$ cat src/rtl/video_pattern_gen.sv
// video_pattern_gen: AXI-Stream synthetic frame source (solid, ramps, checker) with SOF on tuser, EOL on tlast.
// Define VIDEO_PATTERN_GEN_MOVING_EN to scroll the horizontal ramp by one pixel per frame.
module video_pattern_gen #(
  parameter int AXIS_DATA_WIDTH = 24,
  parameter int IMG_WIDTH_MAX   = 16,
  parameter int IMG_HEIGHT_MAX  = 16,
  parameter int GAP_WIDTH       = 16
) (
  input  logic                       i_axi_clk,
  input  logic                       i_axi_rst,
  input  logic                       i_enable,
  input  logic [IMG_WIDTH_MAX-1:0]   i_width,
  input  logic [IMG_HEIGHT_MAX-1:0]  i_height,
  input  logic [1:0]                 i_pattern,
  input  logic [AXIS_DATA_WIDTH-1:0] i_color,
  input  logic [GAP_WIDTH-1:0]       i_frame_gap,
  output logic                       o_axis_out_tuser,
  output logic                       o_axis_out_tvalid,
  input  logic                       i_axis_out_tready,
  output logic                       o_axis_out_tlast,
  output logic [AXIS_DATA_WIDTH-1:0] o_axis_out_tdata,
  output logic                       o_frame_done,
  output logic                       o_busy
);
  typedef enum logic [1:0] {IDLE, ACTIVE, GAP} state_t;
  state_t state, n_state;
  logic [IMG_WIDTH_MAX-1:0] x, nx, width_q, n_width, ramp_x;
  logic [IMG_HEIGHT_MAX-1:0] y, ny, height_q, n_height;
  logic [1:0] pattern_q, n_pattern;
  logic [GAP_WIDTH-1:0] gap_cnt, n_gap;
  logic [AXIS_DATA_WIDTH-1:0] n_data;
  logic hs, last_x, last_y, start_ok, done, load;
  assign hs       = o_axis_out_tvalid && i_axis_out_tready;
  assign last_x   = x == width_q - 1'b1;
  assign last_y   = y == height_q - 1'b1;
  assign start_ok = i_enable && |i_width && |i_height;
  // output beat registers only advance when the current beat is not stalled
  assign load     = !o_axis_out_tvalid || i_axis_out_tready;
  always_comb begin
    n_state   = state;
    nx        = x;
    ny        = y;
    n_width   = width_q;
    n_height  = height_q;
    n_pattern = pattern_q;
    n_gap     = gap_cnt;
    done      = 1'b0;
    if (state == ACTIVE) begin
      if (hs) begin
        nx = last_x ? '0 : x + 1'b1;
        ny = last_x ? y + 1'b1 : y;
        if (last_x && last_y) begin
          done    = 1'b1;
          n_gap   = i_frame_gap;
          n_state = GAP;
        end
      end
    end else if (state == IDLE || gap_cnt == '0) begin
      n_state = start_ok ? ACTIVE : IDLE;
      if (start_ok) begin
        nx        = '0;
        ny        = '0;
        n_width   = i_width;
        n_height  = i_height;
        n_pattern = i_pattern;
      end
    end else begin
      n_gap = gap_cnt - 1'b1;
    end
  end
`ifdef VIDEO_PATTERN_GEN_MOVING_EN
  logic [IMG_WIDTH_MAX-1:0] frame_cnt;
  always_ff @(posedge i_axi_clk or negedge i_axi_rst)
    if (!i_axi_rst) frame_cnt <= '0;
    else if (done) frame_cnt <= frame_cnt + 1'b1;
  assign ramp_x = nx + frame_cnt;
`else
  assign ramp_x = nx;
`endif
  assign n_data = n_state != ACTIVE ? '0 :
                  n_pattern == 2'd0 ? i_color :
                  n_pattern == 2'd1 ? AXIS_DATA_WIDTH'(ramp_x) :
                  n_pattern == 2'd2 ? AXIS_DATA_WIDTH'(ny) :
                  {AXIS_DATA_WIDTH{nx[3] ^ ny[3]}};
  always_ff @(posedge i_axi_clk or negedge i_axi_rst) begin
    if (!i_axi_rst) begin
      state             <= IDLE;
      x                 <= '0;
      y                 <= '0;
      width_q           <= '0;
      height_q          <= '0;
      pattern_q         <= '0;
      gap_cnt           <= '0;
      o_axis_out_tvalid <= 1'b0;
      o_axis_out_tuser  <= 1'b0;
      o_axis_out_tlast  <= 1'b0;
      o_axis_out_tdata  <= '0;
      o_frame_done      <= 1'b0;
      o_busy            <= 1'b0;
    end else begin
      state        <= n_state;
      x            <= nx;
      y            <= ny;
      width_q      <= n_width;
      height_q     <= n_height;
      pattern_q    <= n_pattern;
      gap_cnt      <= n_gap;
      o_frame_done <= done;
      o_busy       <= n_state != IDLE;
      if (load) begin
        o_axis_out_tvalid <= n_state == ACTIVE;
        o_axis_out_tuser  <= n_state == ACTIVE && nx == '0 && ny == '0;
        o_axis_out_tlast  <= n_state == ACTIVE && nx == n_width - 1'b1;
        o_axis_out_tdata  <= n_data;
      end
    end
  end
endmodule

$ cat config.mk
export PLATFORM = ihp-sg13g2
export DESIGN_NAME = video_pattern_gen
export DESIGN_NICKNAME = d
export VERILOG_FILES = /design/src/rtl/video_pattern_gen.sv
export SDC_FILE = /design/constraint.sdc
export NUM_CORES = 1
export LEC_CHECK = 0
export ABC_AREA = 1
export BUFFER_PORTS_ARGS = -buffer_cell sg13g2_buf_2
export CAP_MARGIN = 20
export CORE_MARGIN = 30
export CORE_UTILIZATION = 35
export DETAILED_ROUTE_END_ITERATION = 16
export GPL_TIMING_DRIVEN = 1
export PLACE_DENSITY = 0.6
export RECOVER_POWER = 50
export SYNTH_ARGS = -nofsm -noshare
export SYNTH_HDL_FRONTEND = slang
export SYNTH_SLANG_ARGS = --single-unit
$ cat constraint.sdc
create_clock -name i_axi_clk -period 4.5 [get_ports i_axi_clk]
set_clock_uncertainty 0.1 [all_clocks]
set_input_delay 0.225 -clock i_axi_clk [delete_from_list [all_inputs] [get_ports i_axi_clk]]
set_output_delay 0.225 -clock i_axi_clk [all_outputs]
set_load 0.02 [all_outputs]
## Word-level counts from Yosys, hierarchy flattened

Cells that the tools add are included.

- Muxes and demuxes: 32
- Equality and inequality tests: 11
- Add/subtract/negate cells: 6
- Reductions and logical operators: 20
- Bitwise logic cells: 2

Operator list:

| kind | number |
|---|---|
| $mux W16 | 17 |
| $mux W24 | 4 |
| $sub A16 B1 Y16 const B | 4 |
| $eq A16 B16 Y1 | 3 |
| $logic_not A16 Y1 | 3 |
| $add A16 B1 Y16 const B | 2 |
| $reduce_or A16 Y1 | 2 |
| $mux W2 | 7 |
| $logic_and A1 B1 Y1 | 7 |
| $eq A2 B1 Y1 const B | 3 |
| $reduce_and A3 Y1 | 2 |
| $logic_not A2 Y1 | 2 |
| $mux W1 | 4 |
| $ne A2 B1 Y1 const B | 2 |
| $ne A2 B2 Y1 const B | 2 |
| $eq A2 B2 Y1 const B | 1 |
| $logic_or A1 B1 Y1 | 2 |
| $reduce_bool A2 Y1 | 1 |
| $logic_not A1 Y1 | 1 |
| $not A1 Y1 | 1 |
| $xor A1 B1 Y1 | 1 |

- Output and inout bits: 29
- Register bits after elaboration: 113
- Input bits: 78

## Logic depth before layout (Yosys ltp)

Gate-level depths: netlist of the first run.

- Depth after elaboration: 11
- Gate-level depth with buffers: 30
- Gate-level depth less buffers: 29

## Worst setup path before layout of the first run

No wires, ideal clock.

- Path type: register to register
- Start: reg gap_cnt[0]
- End: reg o_axis_out_tlast
- Stages on the path, launching flop included: 24
- Arrival time: 2.717 ns
- Clock period less this slack: 2.934 ns
- Path slack: 1.566 ns
- Buffers on the path: 2
- Path through: dfrbpq_1 nor2_2 nand4_1 nor3_2 nand4_1 nor3_2 nand4_1 nand2_2 nand3_1 buf_4 nand2_2 o21ai_1 buf_4 nor3_2 nand4_1 nor3_2 nand3_1 nor2_2 nand2_2 nor2_2 nand3_1 a21oi_1 nand3_1 nand2_1

- Word-level cells in the longest chain between the ends: 7

RTL lines:

| item | line | source |
|---|---|---|
| start: declaration | 30 | `logic [GAP_WIDTH-1:0] gap_cnt, n_gap;` |
| start signal: assignment | 107 | `gap_cnt <= n_gap;` |
| $logic_not A16 Y1 | 58 | `end else if (state == IDLE \|\| gap_cnt == '0) begin` |
| $logic_or A1 B1 Y1 | 58 |  |
| $mux W16 | 58 |  |
| $mux W16 | 48 | `if (state == ACTIVE) begin` |
| via n_width[2] | 27 | `logic [IMG_WIDTH_MAX-1:0] x, nx, width_q, n_width, ramp_x;` |
| $sub A16 B1 Y16 | 113 | `o_axis_out_tlast <= n_state == ACTIVE && nx == n_width - 1'b1;` |
| $eq A16 B16 Y1 | 113 |  |
| $logic_and A1 B1 Y1 | 113 |  |
| end signal: assignment | 113 |  |
| end: declaration | 20 | `output logic o_axis_out_tlast,` |

The timed path passes the listed nets, and every way through them passes these cells.
A chain may end at the register's enable or synchronous reset.

## Worst setup path in the final report of the first run

- Start: reg gap_cnt[0]
- End: reg o_axis_out_tlast

- Word-level cells in the longest chain between the ends: 7

RTL lines:

| item | line |
|---|---|
| $logic_not A16 Y1 * | 58 |
| $logic_or A1 B1 Y1 * | 58 |
| $mux W16 | 58 |
| $mux W16 | 48 |
| $sub A16 B1 Y16 | 113 |
| $eq A16 B16 Y1 | 113 |
| $logic_and A1 B1 Y1 * | 113 |

Every way passes the cells marked *; elsewhere a longest branch is shown, timed or not.

==> results_tabular.tex, run 1 <==
\begin{tabular}{lr}
\hline
Metric & Value \\
\hline
\multicolumn{2}{l}{\textbf{STA}} \\
Worst-case headroom to the max-slew limit & 86.3\% \\
Transition time at the pin with the least slew margin & 0.343 ns \\
Worst slack on hold paths & 0.0238 ns \\
Max-fanout violation count & 1 \\
Final count of negative-setup-slack endpoints & 0 \\
Fmax & 259 MHz \\
Total negative setup slack & 0 ns \\
RSZ-0062 raised after global routing & false \\
Post-route clock period utilization & 85.8\% \\
Max-slew violations & 0 \\
Final count of hold timing violations & 0 \\
Minimum clock period & 3.86 ns \\
\multicolumn{2}{l}{\textbf{Route}} \\
Wirelength, routed & 30800 um \\
Metal4 wire length & 600 um \\
Vias & 6819 \\
Wire per inst & 25.8 um \\
Initial drt markers & 263 \\
Routed wire length on Metal3 & 14000 um \\
Detailed Routing Iterations Pass 1 & 4 \\
ANT nets after route & 0 \\
Via density & 5.70 \\
DRC violations left & 0 \\
Metal2 wire length & 16300 um \\
\multicolumn{2}{l}{\textbf{Power and ir drop}} \\
Power density normalized to cell area & 183 nW/um2 \\
Internal Pwr Total & 2470 uW \\
Net Switching & 485 uW \\
Leakage power of the design & 1.35 uW \\
Proportion of power drawn by flip-flops and latches & 45.9\% \\
Share of power burned in combinational logic & 4.0\% \\
Part of the total power dissipated in the clock network & 50.1\% \\
Maximum vdd ir drop & 0.00384 V \\
Fraction of power spent switching nets & 16.4\% \\
\multicolumn{2}{l}{\textbf{Synthesis}} \\
Total nets after synthesis & 1046 \\
Sequential-to-total area share from yosys stat & 42.9\% \\
Netlist Area Pre-Place & 12900 um2 \\
Ys Warns & 1 \\
Number of synthesized register bits & 113 \\
Distinct cells, synth & 32 \\
Number of instances in the synthesized netlist & 968 \\
Post-Synthesis Mean Instance Area & 13.3 um2 \\
Most used flip-flop cell after synthesis & dfrbpq\_1 \\
\multicolumn{2}{l}{\textbf{Place}} \\
GP Congestion & 0.524 \\
IO buf count & 106 \\
Total half-perimeter wirelength after legalization and detailed placement & 24800 um \\
\multicolumn{2}{l}{\textbf{Status}} \\
Outcome & finished, violations left \\
Failing checks & fanout limit \\
\multicolumn{2}{l}{\textbf{Finish}} \\
Layout filler cell count & 2240 \\
Highest-count cells in the layout ignoring fill and taps & 182 x nand2\_1, 174 x inv\_1, 113 x dfrbpq\_1 \\
Fin nets & 1261 \\
Fraction of final layout cells sized beyond drive strength 1 & 12.5\% \\
Count of antenna diodes in the layout & 0 \\
Most common library cell in the layout ignoring fill and taps & nand2\_1 \\
Layout overhead on the synthesized area & 24.9\% \\
\multicolumn{2}{l}{\textbf{Global route}} \\
Pin count of the biggest net entering global routing & 17 \\
Antenna violations before repair & 0 \\
Global-route wire length before repair & 47000 um \\
Overall routing resource usage & 6.38\% \\
Number of global-route vias before repair & 6974 \\
Grt total ovfl & 0 \\
\multicolumn{2}{l}{\textbf{Floorplan}} \\
Die Y & 252 um \\
Number of well taps & 0 \\
Top-Level Pins & 107 \\
Placement row count & 50 \\
Overall die width & 252 um \\
Placeable core region & 36200 um2 \\
Die area & 63500 um2 \\
Starting utilization of the core area & 35.7\% \\
\multicolumn{2}{l}{\textbf{Hold path}} \\
Hold Path End & gap\_cnt[3] \\
Number of cells on the worst hold path & 5 \\
Path type of the worst min-delay path & in -> reg \\
Start point of the worst min-delay path & i\_frame\_gap[3] \\
\multicolumn{2}{l}{\textbf{Critical path}} \\
Nature of the critical path startpoint & register \\
Cells on worst reg2reg path & 23 \\
Largest driver fanout on the critical path & 6 \\
Reg-to-reg setup timing slack & 0.64 ns \\
Data arrival time of the critical path & 4.01 ns \\
Required time worst endpoint & 4.65 ns \\
Critical Path End Type & register \\
Worst Path Class, Setup & reg -> reg \\
Worst reg2reg endpoint & o\_axis\_out\_tlast \\
Launch instance of the worst register-to-register path & gap\_cnt[0] \\
\multicolumn{2}{l}{\textbf{CTS}} \\
Clock Pin Slew Worst Setup and Hold Paths & 0.02 ns \\
Clk sink count & 113 \\
Clock tree root driver cell & buf\_8 \\
Gates resized, CTS repair & 0 \\
\# H-tree levels & 5 \\
Deepest clock path buffer count & 3 \\
Number of buffers added by the clock tree synthesis step & 49 \\
Count of buffers added by post-CTS timing repair for setup & 0 \\
TritonCTS clock tree & built \\
Clk Latency, worst-skew pair & 0.37 ns \\
\multicolumn{2}{l}{\textbf{Flow run}} \\
Total of max-cap violations & 0 \\
\hline
\end{tabular}
layout make-up:
class / instances / area, um2 / share of cell area, %
multi-input combinational: 663 / 6250 / 38.8
sequential: 113 / 5540 / 34.3
timing repair buffer: 197 / 1890 / 11.7
clock buffer: 49 / 1500 / 9.33
inverter: 159 / 865 / 5.37
clock inverter: 15 / 81.6 / 0.507
cell usage after synthesis (9+ instances only):
| library cell | count | area share, % |
|---|---|---|
| nand2b_1 | 12 | 0.84 |
| inv_1 | 159 | 6.7 |
| dfrbpq_1 | 113 | 43 |
| a21oi_1 | 55 | 3.9 |
| xnor2_1 | 65 | 7.3 |
| nand4_1 | 23 | 1.9 |
| nor2b_1 | 19 | 1.3 |
| nor2_1 | 71 | 4.0 |
| buf_1 | 28 | 1.6 |
| nor4_1 | 10 | 0.84 |
| nand2_1 | 182 | 10 |
| nor3_1 | 9 | 0.63 |
| nand3_1 | 53 | 3.7 |
| a22oi_1 | 15 | 1.3 |
| o21ai_1 | 88 | 6.2 |
power by group through the flow:
stage / Clock [uW] / Combinational [uW] / Sequential (uW)
2_1_floorplan: 0 / 46.3 / 1370
3_3_place_gp: 0 / 95.7 / 1370
3_5_place_dp: 0 / 97.6 / 1370
4_1_cts: 1500 / 118 / 1360
5_1_grt: 1560 / 131 / 1360
6_report: 1480 / 118 / 1360
worst max-delay path, cell delays in order, from the launching register on:
cell and delay (ns):
dfrbpq_1 0.20, nor2_2 0.10, nand4_1 0.24, nor3_2 0.18, nand4_1 0.30, nor3_2 0.20
nand4_1 0.21, nand2_2 0.09, nand3_1 0.22, buf_1 0.19, nand2_2 0.05, o21ai_1 0.13
nor3_2 0.21, nand4_1 0.30, nor3_2 0.22, nand3_1 0.18, nor2_2 0.11, nand2_2 0.08
nand2_1 0.05, nand2_1 0.07, xnor2_1 0.10, nor2_1 0.08, nand3_1 0.08, nand2_1 0.04
through the flow:
stage / instance area (um2) / instances / power (uW) / setup slack (ns) / util (%)
3_5_place_dp: 14000 / 1097 / 1470 / 0.606 / 38.7
2_1_floorplan: 12900 / 968 / 1410 / 1.57 / -
5_1_grt: 16100 / 1196 / 3050 / 0.0792 / 44.5
4_1_cts: 16200 / 1196 / 2970 / 0.601 / 44.7
3_3_place_gp: 14000 / 1097 / 1460 / 0.686 / 38.7
6_report: 16100 / 1196 / 2960 / 0.637 / 44.5
flip-flops by register name, summed over array words and instances, names as in the netlist:
name / flops
o_axis_out_tlast: 1
gap_cnt: 16
o_axis_out_tuser: 1
state: 2
o_frame_done: 1
o_axis_out_tdata: 24
x: 16
o_busy: 1
o_axis_out_tvalid: 1
pattern_q: 2
width_q: 16
height_q: 16
y: 16
worst max path at each step:
stage               slack (ns)        from  depth (start not counted)                to
floorplan                 1.57  gap_cnt[0]                         23  o_axis_out_tlast
global route              0.08  gap_cnt[0]                         23  o_axis_out_tlast
global placement          0.69  gap_cnt[0]                         23  o_axis_out_tlast
detailed placement        0.61  gap_cnt[0]                         23  o_axis_out_tlast
finish                    0.64  gap_cnt[0]                         23  o_axis_out_tlast
CTS                       0.60  gap_cnt[0]                         23  o_axis_out_tlast
repair_timing:
action,4_1_cts,5_1_grt
endpoints found under the setup margin,0,0
hold endpoints to repair,36,0
hold buffers,35,0
cell families after synthesis:
kind of cell              Yosys count  share of synthesized area, %
xor gates and xnor gates           70                          7.87
DFF                               113                          42.9
and+or+nand+nor                   417                          27.1
muxes                               5                         0.703
AOI/OAI and AO/OA                 171                          12.7
buffers and inverters             192                          8.72
layer usage:
metal | GRT usage (%) | part of all wire [%]
Metal5 | 0 | 0.016
Metal4 | 0 | 1.9
Metal3 | 10.6 | 45
Metal2 | 15.4 | 53
(Power assumes the default switching activity.)
==> run 2: changes to the inputs <==
Settings changed: TNS_END_PERCENT from default to 5.
Clock period 4.5 ns to 4.33 ns, I/O delays scaled along.
==> results_tabular.tex, run 2 (same netlist as run 1, synthesis figures left out) <==
\begin{tabular}{lr}
\hline
Metric & Value \\
\hline
\multicolumn{2}{l}{\textbf{Status}} \\
Outcome & finished, violations left \\
Failing checks & fanout limit \\
\multicolumn{2}{l}{\textbf{Flow run}} \\
Total of max-cap violations & 0 (unchanged) \\
\multicolumn{2}{l}{\textbf{Floorplan}} \\
Die area & 63500 um2 (unchanged) \\
Die Y & 252 um (unchanged) \\
Number of well taps & 0 (unchanged) \\
Overall die width & 252 um (unchanged) \\
Top-Level Pins & 107 (unchanged) \\
Placement row count & 50 (unchanged) \\
Placeable core region & 36200 um2 (unchanged) \\
Starting utilization of the core area & 35.7\% (unchanged) \\
\multicolumn{2}{l}{\textbf{Power and ir drop}} \\
Internal Pwr Total & 2570 uW (+4.0\%) \\
Maximum vdd ir drop & 0.00264 V (-31\%) \\
Fraction of power spent switching nets & 16.7\% (+0.31 points) \\
Share of power burned in combinational logic & 4.0\% (about the same) \\
Part of the total power dissipated in the clock network & 50.3\% (+0.2 points) \\
Net Switching & 516 uW (+6.4\%) \\
Leakage power of the design & 1.33 uW (-1.0\%) \\
Post-route total power & 3090 uW (+4.4\%) \\
Power density normalized to cell area & 190 nW/um2 (+3.6\%) \\
Proportion of power drawn by flip-flops and latches & 45.7\% (-0.2 points) \\
\multicolumn{2}{l}{\textbf{STA}} \\
Max-fanout violation count & 1 (unchanged) \\
Fmax & 269 MHz (+3.9\%) \\
Final count of negative-setup-slack endpoints & 0 (unchanged) \\
Max-slew violations & 0 (unchanged) \\
Minimum clock period & 3.72 ns (-0.144 ns) \\
Final count of hold timing violations & 0 (unchanged) \\
Worst-case headroom to the max-slew limit & 86.9\% (+0.60 points) \\
RSZ-0062 raised after global routing & false \\
Total negative setup slack & 0 ns (unchanged) \\
Post-route clock period utilization & 85.9\% (about the same) \\
Transition time at the pin with the least slew margin & 0.328 ns (-0.0151 ns) \\
\multicolumn{2}{l}{\textbf{CTS}} \\
Deepest clock path buffer count & 3 (unchanged) \\
Number of buffers added by the clock tree synthesis step & 49 (unchanged) \\
Clk sink count & 113 (unchanged) \\
\# H-tree levels & 5 (unchanged) \\
TritonCTS clock tree & built \\
Clk Latency, worst-skew pair & 0.37 ns (about the same) \\
Clock Pin Slew Worst Setup and Hold Paths & 0.02 ns (about the same) \\
Clock tree root driver cell & buf\_8 \\
\multicolumn{2}{l}{\textbf{Critical path}} \\
Largest driver fanout on the critical path & 7 (+1) \\
Launch instance of the worst register-to-register path & gap\_cnt[0] \\
CP startpoint & gap\_cnt[0] \\
Critical Path End Type & register \\
Reg-to-reg setup timing slack & 0.61 ns (-0.03 ns) \\
Nature of the critical path startpoint & register \\
Worst Path Class, Setup & reg -> reg \\
Critical Path Sink & o\_axis\_out\_tlast \\
Worst reg2reg endpoint & o\_axis\_out\_tlast \\
Data arrival time of the critical path & 3.86 ns (-0.15 ns) \\
Required time worst endpoint & 4.47 ns (-0.18 ns) \\
Cells on worst reg2reg path & 22 (-4.3\%) \\
\multicolumn{2}{l}{\textbf{Global route}} \\
Grt total ovfl & 0 (unchanged) \\
Pin count of the biggest net entering global routing & 17 (unchanged) \\
Global-route wire length before repair & 46600 um (-0.89\%) \\
Antenna violations before repair & 0 (unchanged) \\
Number of global-route vias before repair & 6984 (+0.14\%) \\
Overall routing resource usage & 6.35\% (-0.027 points) \\
\multicolumn{2}{l}{\textbf{Finish}} \\
Final Util & 44.9\% (+0.35 points) \\
Most common library cell in the layout ignoring fill and taps & nand2\_1 \\
Layout overhead on the synthesized area & 25.9\% \\
Fraction of final layout cells sized beyond drive strength 1 & 12.4\% (-0.020 points) \\
Register ranked first by flip-flop count & o\_axis\_out\_tdata \\
Highest-count cells in the layout ignoring fill and taps & 182 x nand2\_1, 174 x inv\_1, 113 x dfrbpq\_1 \\
Fin nets & 1271 (+0.79\%) \\
Count of antenna diodes in the layout & 0 (unchanged) \\
Max FFs per register & 24 (unchanged) \\
\multicolumn{2}{l}{\textbf{Route}} \\
DRC violations left & 0 (unchanged) \\
Initial drt markers & 308 (+17\%) \\
Detailed Routing Iterations Pass 1 & 5 (+1) \\
Wirelength, routed & 30900 um (about the same) \\
Via density & 5.65 (-0.93\%) \\
ANT nets after route & 0 (unchanged) \\
Vias & 6812 (-0.10\%) \\
Wire per inst & 25.6 um (-0.74\%) \\
\multicolumn{2}{l}{\textbf{Hold path}} \\
Path type of the worst min-delay path & in -> reg \\
Start point of the worst min-delay path & i\_frame\_gap[15] \\
\multicolumn{2}{l}{\textbf{Place}} \\
Total half-perimeter wirelength after legalization and detailed placement & 24700 um (-0.36\%) \\
GP Congestion & 0.523 (-0.27\%) \\
IO buf count & 106 (unchanged) \\
\hline
\end{tabular}
-- run 2: per-layer routing --
layer / wire [um] / up-vias / GRT usage [%]
Metal1: - / 3674 / -
Metal2: 16400 / 3044 / 15.2
Metal3: 14000 / 92 / 10.6
Metal4: 447 / 2 / 0.107
Metal5: 5 / - / 0
-- run 2: what timing repair did --
action / 4_1_cts / 5_1_grt
endpoints found under the hold margin: 41 / 0
setup buffers: 0 / 4
gates resized for setup: 0 / 0
setup endpoints to repair: 0 / 1
hold buffers: 40 / 0
-- run 2: worst min path at each step --
stage	to	slack, ns	depth (start not counted)
after detailed placement	o_axis_out_tdata[22]	0.18	2
final	gap_cnt[15]	0.03	5
after global routing	gap_cnt[15]	0.0006	5
after global placement	o_axis_out_tdata[18]	0.18	2
after floorplan	height_q[8]	0.18	2
after CTS	width_q[11]	0.005	3
-- run 2: critical path, cell delays in order, from the launching register on --
cell,delay [ns]
dfrbpq_1,0.20
nor2_2,0.10
nand4_1,0.25
nor3_2,0.18
nand4_1,0.30
nor3_2,0.20
nand4_1,0.22
nand2_2,0.10
nand3_1,0.09
buf_4,0.12
buf_1,0.13
o21ai_1,0.25
nand4_1,0.34
nor3_2,0.22
nand3_1,0.20
nor2_2,0.11
nand2_2,0.08
nand2_1,0.05
nand2_1,0.07
xnor2_1,0.10
nor2_1,0.07
nand3_1,0.07
nand2_1,0.04
-- run 2: stage by stage --
stage	cell area (um2)	std cells	hold slack, ns	worst slack [ns]
final	16200	1206	0.0275	0.611
after global routing	16200	1206	0.000568	0.124
after CTS	16300	1202	0.00541	0.413
after detailed placement	14000	1098	0.184	0.426
after global placement	14000	1098	0.179	0.504
after floorplan	12900	968	0.180	1.40
-- run 2: cell type report --
cell class / instances / area (um2)
timing repair buffer: 207 / 2010
clock inverter: 15 / 81.6
inverter: 159 / 865
fill: 2281 / 20000
clock buffer: 49 / 1500
sequential: 113 / 5540
multi-input combinational: 663 / 6250
-- run 2: power by group through the flow --
| stage | Combinational, uW | Sequential [uW] | Clock (uW) |
|---|---|---|---|
| finish | 123 | 1410 | 1550 |
| global route | 137 | 1410 | 1620 |
| CTS | 124 | 1410 | 1560 |
| detailed placement | 101 | 1420 | 0 |
| global placement | 99.6 | 1420 | 0 |
| floorplan | 48.2 | 1420 | 0 |
==> run 3: changes to the inputs <==
Settings changed: ABC_AREA 1 to default, CORE_UTILIZATION 35 to 50, PLACE_DENSITY 0.6 to 0.78.
==> results_tabular.tex, run 3 <==
\begin{tabular}{lr}
\hline
Metric & Value \\
\hline
\multicolumn{2}{l}{\textbf{Status}} \\
Outcome & finished, violations left \\
Failing checks & fanout limit \\
\multicolumn{2}{l}{\textbf{Finish}} \\
Most common library cell in the layout ignoring fill and taps & dfrbpq\_1 \\
Count of antenna diodes in the layout & 0 (unchanged) \\
Count of placed standard cells in the final layout, fillers left out & 1186 (-1.7\%) \\
Register ranked first by flip-flop count & o\_axis\_out\_tdata \\
Fin nets & 1251 (-1.6\%) \\
Layout overhead on the synthesized area & 19.8\% \\
Max FFs per register & 24 (unchanged) \\
Highest-count cells in the layout ignoring fill and taps & 113 x dfrbpq\_1, 112 x buf\_1, 95 x nand2\_1 \\
Fraction of final layout cells sized beyond drive strength 1 & 11.4\% (-1.1 points) \\
\multicolumn{2}{l}{\textbf{Critical path}} \\
Largest driver fanout on the critical path & 8 (+1) \\
Worst Path Class, Setup & in -> reg \\
Data arrival time of the critical path & 3.68 ns (-0.18 ns) \\
Required time worst endpoint & 4.48 ns (about the same) \\
Critical Path End Type & register \\
Nature of the critical path startpoint & input port \\
Cells on worst reg2reg path & 14 (-36\%) \\
\multicolumn{2}{l}{\textbf{Global route}} \\
Number of global-route vias before repair & 8061 (+15\%) \\
Global-route wire length before repair & 56200 um (+21\%) \\
Pin count of the biggest net entering global routing & 17 (unchanged) \\
Overall routing resource usage & 9.03\% (+2.7 points) \\
Grt total ovfl & 0 (unchanged) \\
Antenna violations before repair & 0 (unchanged) \\
\multicolumn{2}{l}{\textbf{Floorplan}} \\
Overall die width & 230 um (-8.6\%) \\
Die Y & 230 um (-8.6\%) \\
Starting utilization of the core area & 50.2\% (+15 points) \\
Top-Level Pins & 107 (unchanged) \\
Placeable core region & 28900 um2 (-20\%) \\
Die area & 53100 um2 (-16\%) \\
Number of well taps & 0 (unchanged) \\
Placement row count & 45 (-10\%) \\
\multicolumn{2}{l}{\textbf{CTS}} \\
\# H-tree levels & 5 (unchanged) \\
Clk Latency, worst-skew pair & 0.37 ns (about the same) \\
Clock tree root driver cell & buf\_8 \\
Count of buffers added by post-CTS timing repair for setup & 0 (unchanged) \\
TritonCTS clock tree & built \\
Hold buffer count at CTS & 42 (+5.0\%) \\
Clk sink count & 113 (unchanged) \\
Clock Pin Slew Worst Setup and Hold Paths & 0.02 ns (about the same) \\
Deepest clock path buffer count & 3 (unchanged) \\
Number of buffers added by the clock tree synthesis step & 49 (unchanged) \\
Gates resized, CTS repair & 0 (unchanged) \\
\multicolumn{2}{l}{\textbf{STA}} \\
Fmax & 283 MHz (+5.4\%) \\
Worst-case headroom to the max-slew limit & 77.0\% (-9.9 points) \\
RSZ-0062 raised after global routing & false \\
Minimum clock period & 3.53 ns (-0.191 ns) \\
Final count of hold timing violations & 0 (unchanged) \\
Post-route setup slack & 0.802 ns (+0.191 ns) \\
Max-fanout violation count & 1 (unchanged) \\
Worst slack on hold paths & 0.0133 ns (-0.0143 ns) \\
Max-slew violations & 0 (unchanged) \\
Final count of negative-setup-slack endpoints & 0 (unchanged) \\
Post-route clock period utilization & 81.5\% (-4.4 points) \\
Total negative setup slack & 0 ns (unchanged) \\
Transition time at the pin with the least slew margin & 0.577 ns (+0.249 ns) \\
\multicolumn{2}{l}{\textbf{Synthesis}} \\
Most used flip-flop cell after synthesis & dfrbpq\_1 \\
Share of the synthesized netlist area taken by xor and xnor gates & 4.30\% (-3.6 points) \\
Post-Synthesis Mean Instance Area & 14.6 um2 (+9.8\%) \\
Number of synthesized register bits & 113 (unchanged) \\
Commonest cells post-synth & 113 x dfrbpq\_1, 95 x nand2\_1, 79 x o21ai\_1, 73 x buf\_1, 61 x nor2\_1 \\
Ys Warns & 1 (unchanged) \\
Top cell type's share of synthesized area & 38.1\% (-4.8 points) \\
Total nets after synthesis & 1070 (+2.3\%) \\
Share of cell area taken by muxes after synthesis & 7.01\% (+6.3 points) \\
Area leader, netlist & dfrbpq\_1 \\
Compound-Gate Fraction of Synth Area & 14.6\% (+1.9 points) \\
Synthesized-area fraction occupied by and/or/nand/nor cells & 27.8\% (+0.72 points) \\
Most common cell in the synthesized netlist & dfrbpq\_1 \\
Distinct cells, synth & 34 (+6.3\%) \\
Cell types occupying the most area after synthesis & dfrbpq\_1 38\%, mux2\_1 6.9\%, o21ai\_1 4.9\% \\
Number of instances in the synthesized netlist & 992 (+2.5\%) \\
Netlist Area Pre-Place & 14500 um2 (+12\%) \\
Sequential-to-total area share from yosys stat & 38.1\% (-4.8 points) \\
Combinational family with the most area after synthesis & simple AND/OR/NAND/NOR gates \\
\multicolumn{2}{l}{\textbf{Power and ir drop}} \\
Leakage power of the design & 0.841 uW (-37\%) \\
Internal Pwr Total & 2540 uW (-1.3\%) \\
Fraction of power spent switching nets & 16.2\% (-0.53 points) \\
Share of power burned in combinational logic & 2.7\% (-1.3 points) \\
Net Switching & 489 uW (-5.1\%) \\
Post-route total power & 3030 uW (-2.0\%) \\
Power density normalized to cell area & 174 nW/um2 (-8.5\%) \\
Part of the total power dissipated in the clock network & 51.5\% (+1.2 points) \\
Maximum vdd ir drop & 0.00363 V (+38\%) \\
Proportion of power drawn by flip-flops and latches & 45.8\% (about the same) \\
\multicolumn{2}{l}{\textbf{Hold path}} \\
Path type of the worst min-delay path & in -> reg \\
Number of cells on the worst hold path & 2 (-3) \\
\multicolumn{2}{l}{\textbf{Route}} \\
Metal4 wire length & 2690 um (+500\%) \\
Metal2 wire length & 17000 um (+3.5\%) \\
ANT nets after route & 0 (unchanged) \\
Wire per inst & 31.3 um (+22\%) \\
Wirelength, routed & 37100 um (+20\%) \\
Vias & 8221 (+21\%) \\
Via density & 6.93 (+23\%) \\
Detailed Routing Iterations Pass 1 & 4 (-1) \\
DRC violations left & 0 (unchanged) \\
Routed wire length on Metal3 & 17400 um (+24\%) \\
Initial drt markers & 625 (+100\%) \\
\multicolumn{2}{l}{\textbf{Place}} \\
Total half-perimeter wirelength after legalization and detailed placement & 28000 um (+13\%) \\
IO buf count & 106 (unchanged) \\
GP Congestion & 0.567 (+8.6\%) \\
Worst slack, placed & 0.907 ns (+0.480 ns) \\
Dpl cells & 1078 (-1.8\%) \\
\multicolumn{2}{l}{\textbf{Flow run}} \\
Total of max-cap violations & 0 (unchanged) \\
\hline
\end{tabular}
==> run 3: cell count changes in the layout (fill, tap and decap cells not counted), sizes merged, moves of 21 or more <==
cell,change
a21o,+24
inv,-112
a21oi,-21
mux2,+51
nand2,-92
buf,+21
xnor2,-44
nor4,+27
==> run 3: power by group through the flow <==
stage,combinational [uW],sequential (uW),clock [uW]
3_3_place_gp,54.6,1400,0
3_5_place_dp,54.7,1400,0
2_1_floorplan,7.81,1400,0
6_report,80.9,1390,1560
5_1_grt,86.2,1390,1620
4_1_cts,78.3,1390,1560
==> run 3: path summary, 6_finish.rpt <==
check,start,to,slack [ns]
max,i_width[2],height_q[8],0.80
min reg2reg,o_axis_out_tuser,o_axis_out_tuser,0.19
min,i_width[12],width_q[12],0.01
min in group asynchronous,i_axi_rst,o_axis_out_tdata[6],0.33
max in group asynchronous,i_axi_rst,width_q[12],2.80
max reg2reg,width_q[2],o_axis_out_tlast,1.07
==> run 3: metal layers <==
layer,part of all wire (%),GRT usage [%],vias up
Metal1,-,-,3970
Metal2,46,20.8,3826
Metal3,47,15.3,410
Metal4,7.2,0.697,15
Metal5,0.28,0,-
==> run 3: area by class of cell <==
type / count / area [um2]
inverter: 47 / 256
timing repair buffer: 232 / 2220
multi-input combinational: 730 / 7800
sequential: 113 / 5540
clock buffer: 49 / 1500
clock inverter: 15 / 81.6
fill: 1489 / 11500
==> run 3: critical path, cell delays in order <==
cell and delay [ns]:
dlygate4sd3_1 0.36, buf_2 0.11, or4_1 0.32, nor4_1 0.36
a221oi_1 0.38, nand3_1 0.31, buf_1 0.23, buf_1 0.23
buf_1 0.21, buf_1 0.21, buf_1 0.25, buf_1 0.26
mux2_1 0.21
==> run 3: cell families (layout without fill, tap and decap cells) <==
| group | after synthesis | after routing |
|---|---|---|
| and+or+nand+nor | 432 | 432 |
| AOI/OAI and AO/OA | 199 | 199 |
| buffers and inverters | 149 | 343 |
| DFF | 113 | 113 |
| muxes | 56 | 56 |
| xor gates and xnor gates | 43 | 43 |
==> run 3: per-stage QoR <==
| stage | utilization [%] | instance area [um2] |
|---|---|---|
| after floorplan | - | 14500 |
| after global placement | 52.4 | 15100 |
| after detailed placement | 52.4 | 15100 |
| after CTS | 60.3 | 17400 |
| after global routing | 60.2 | 17400 |
| final | 60.2 | 17400 |
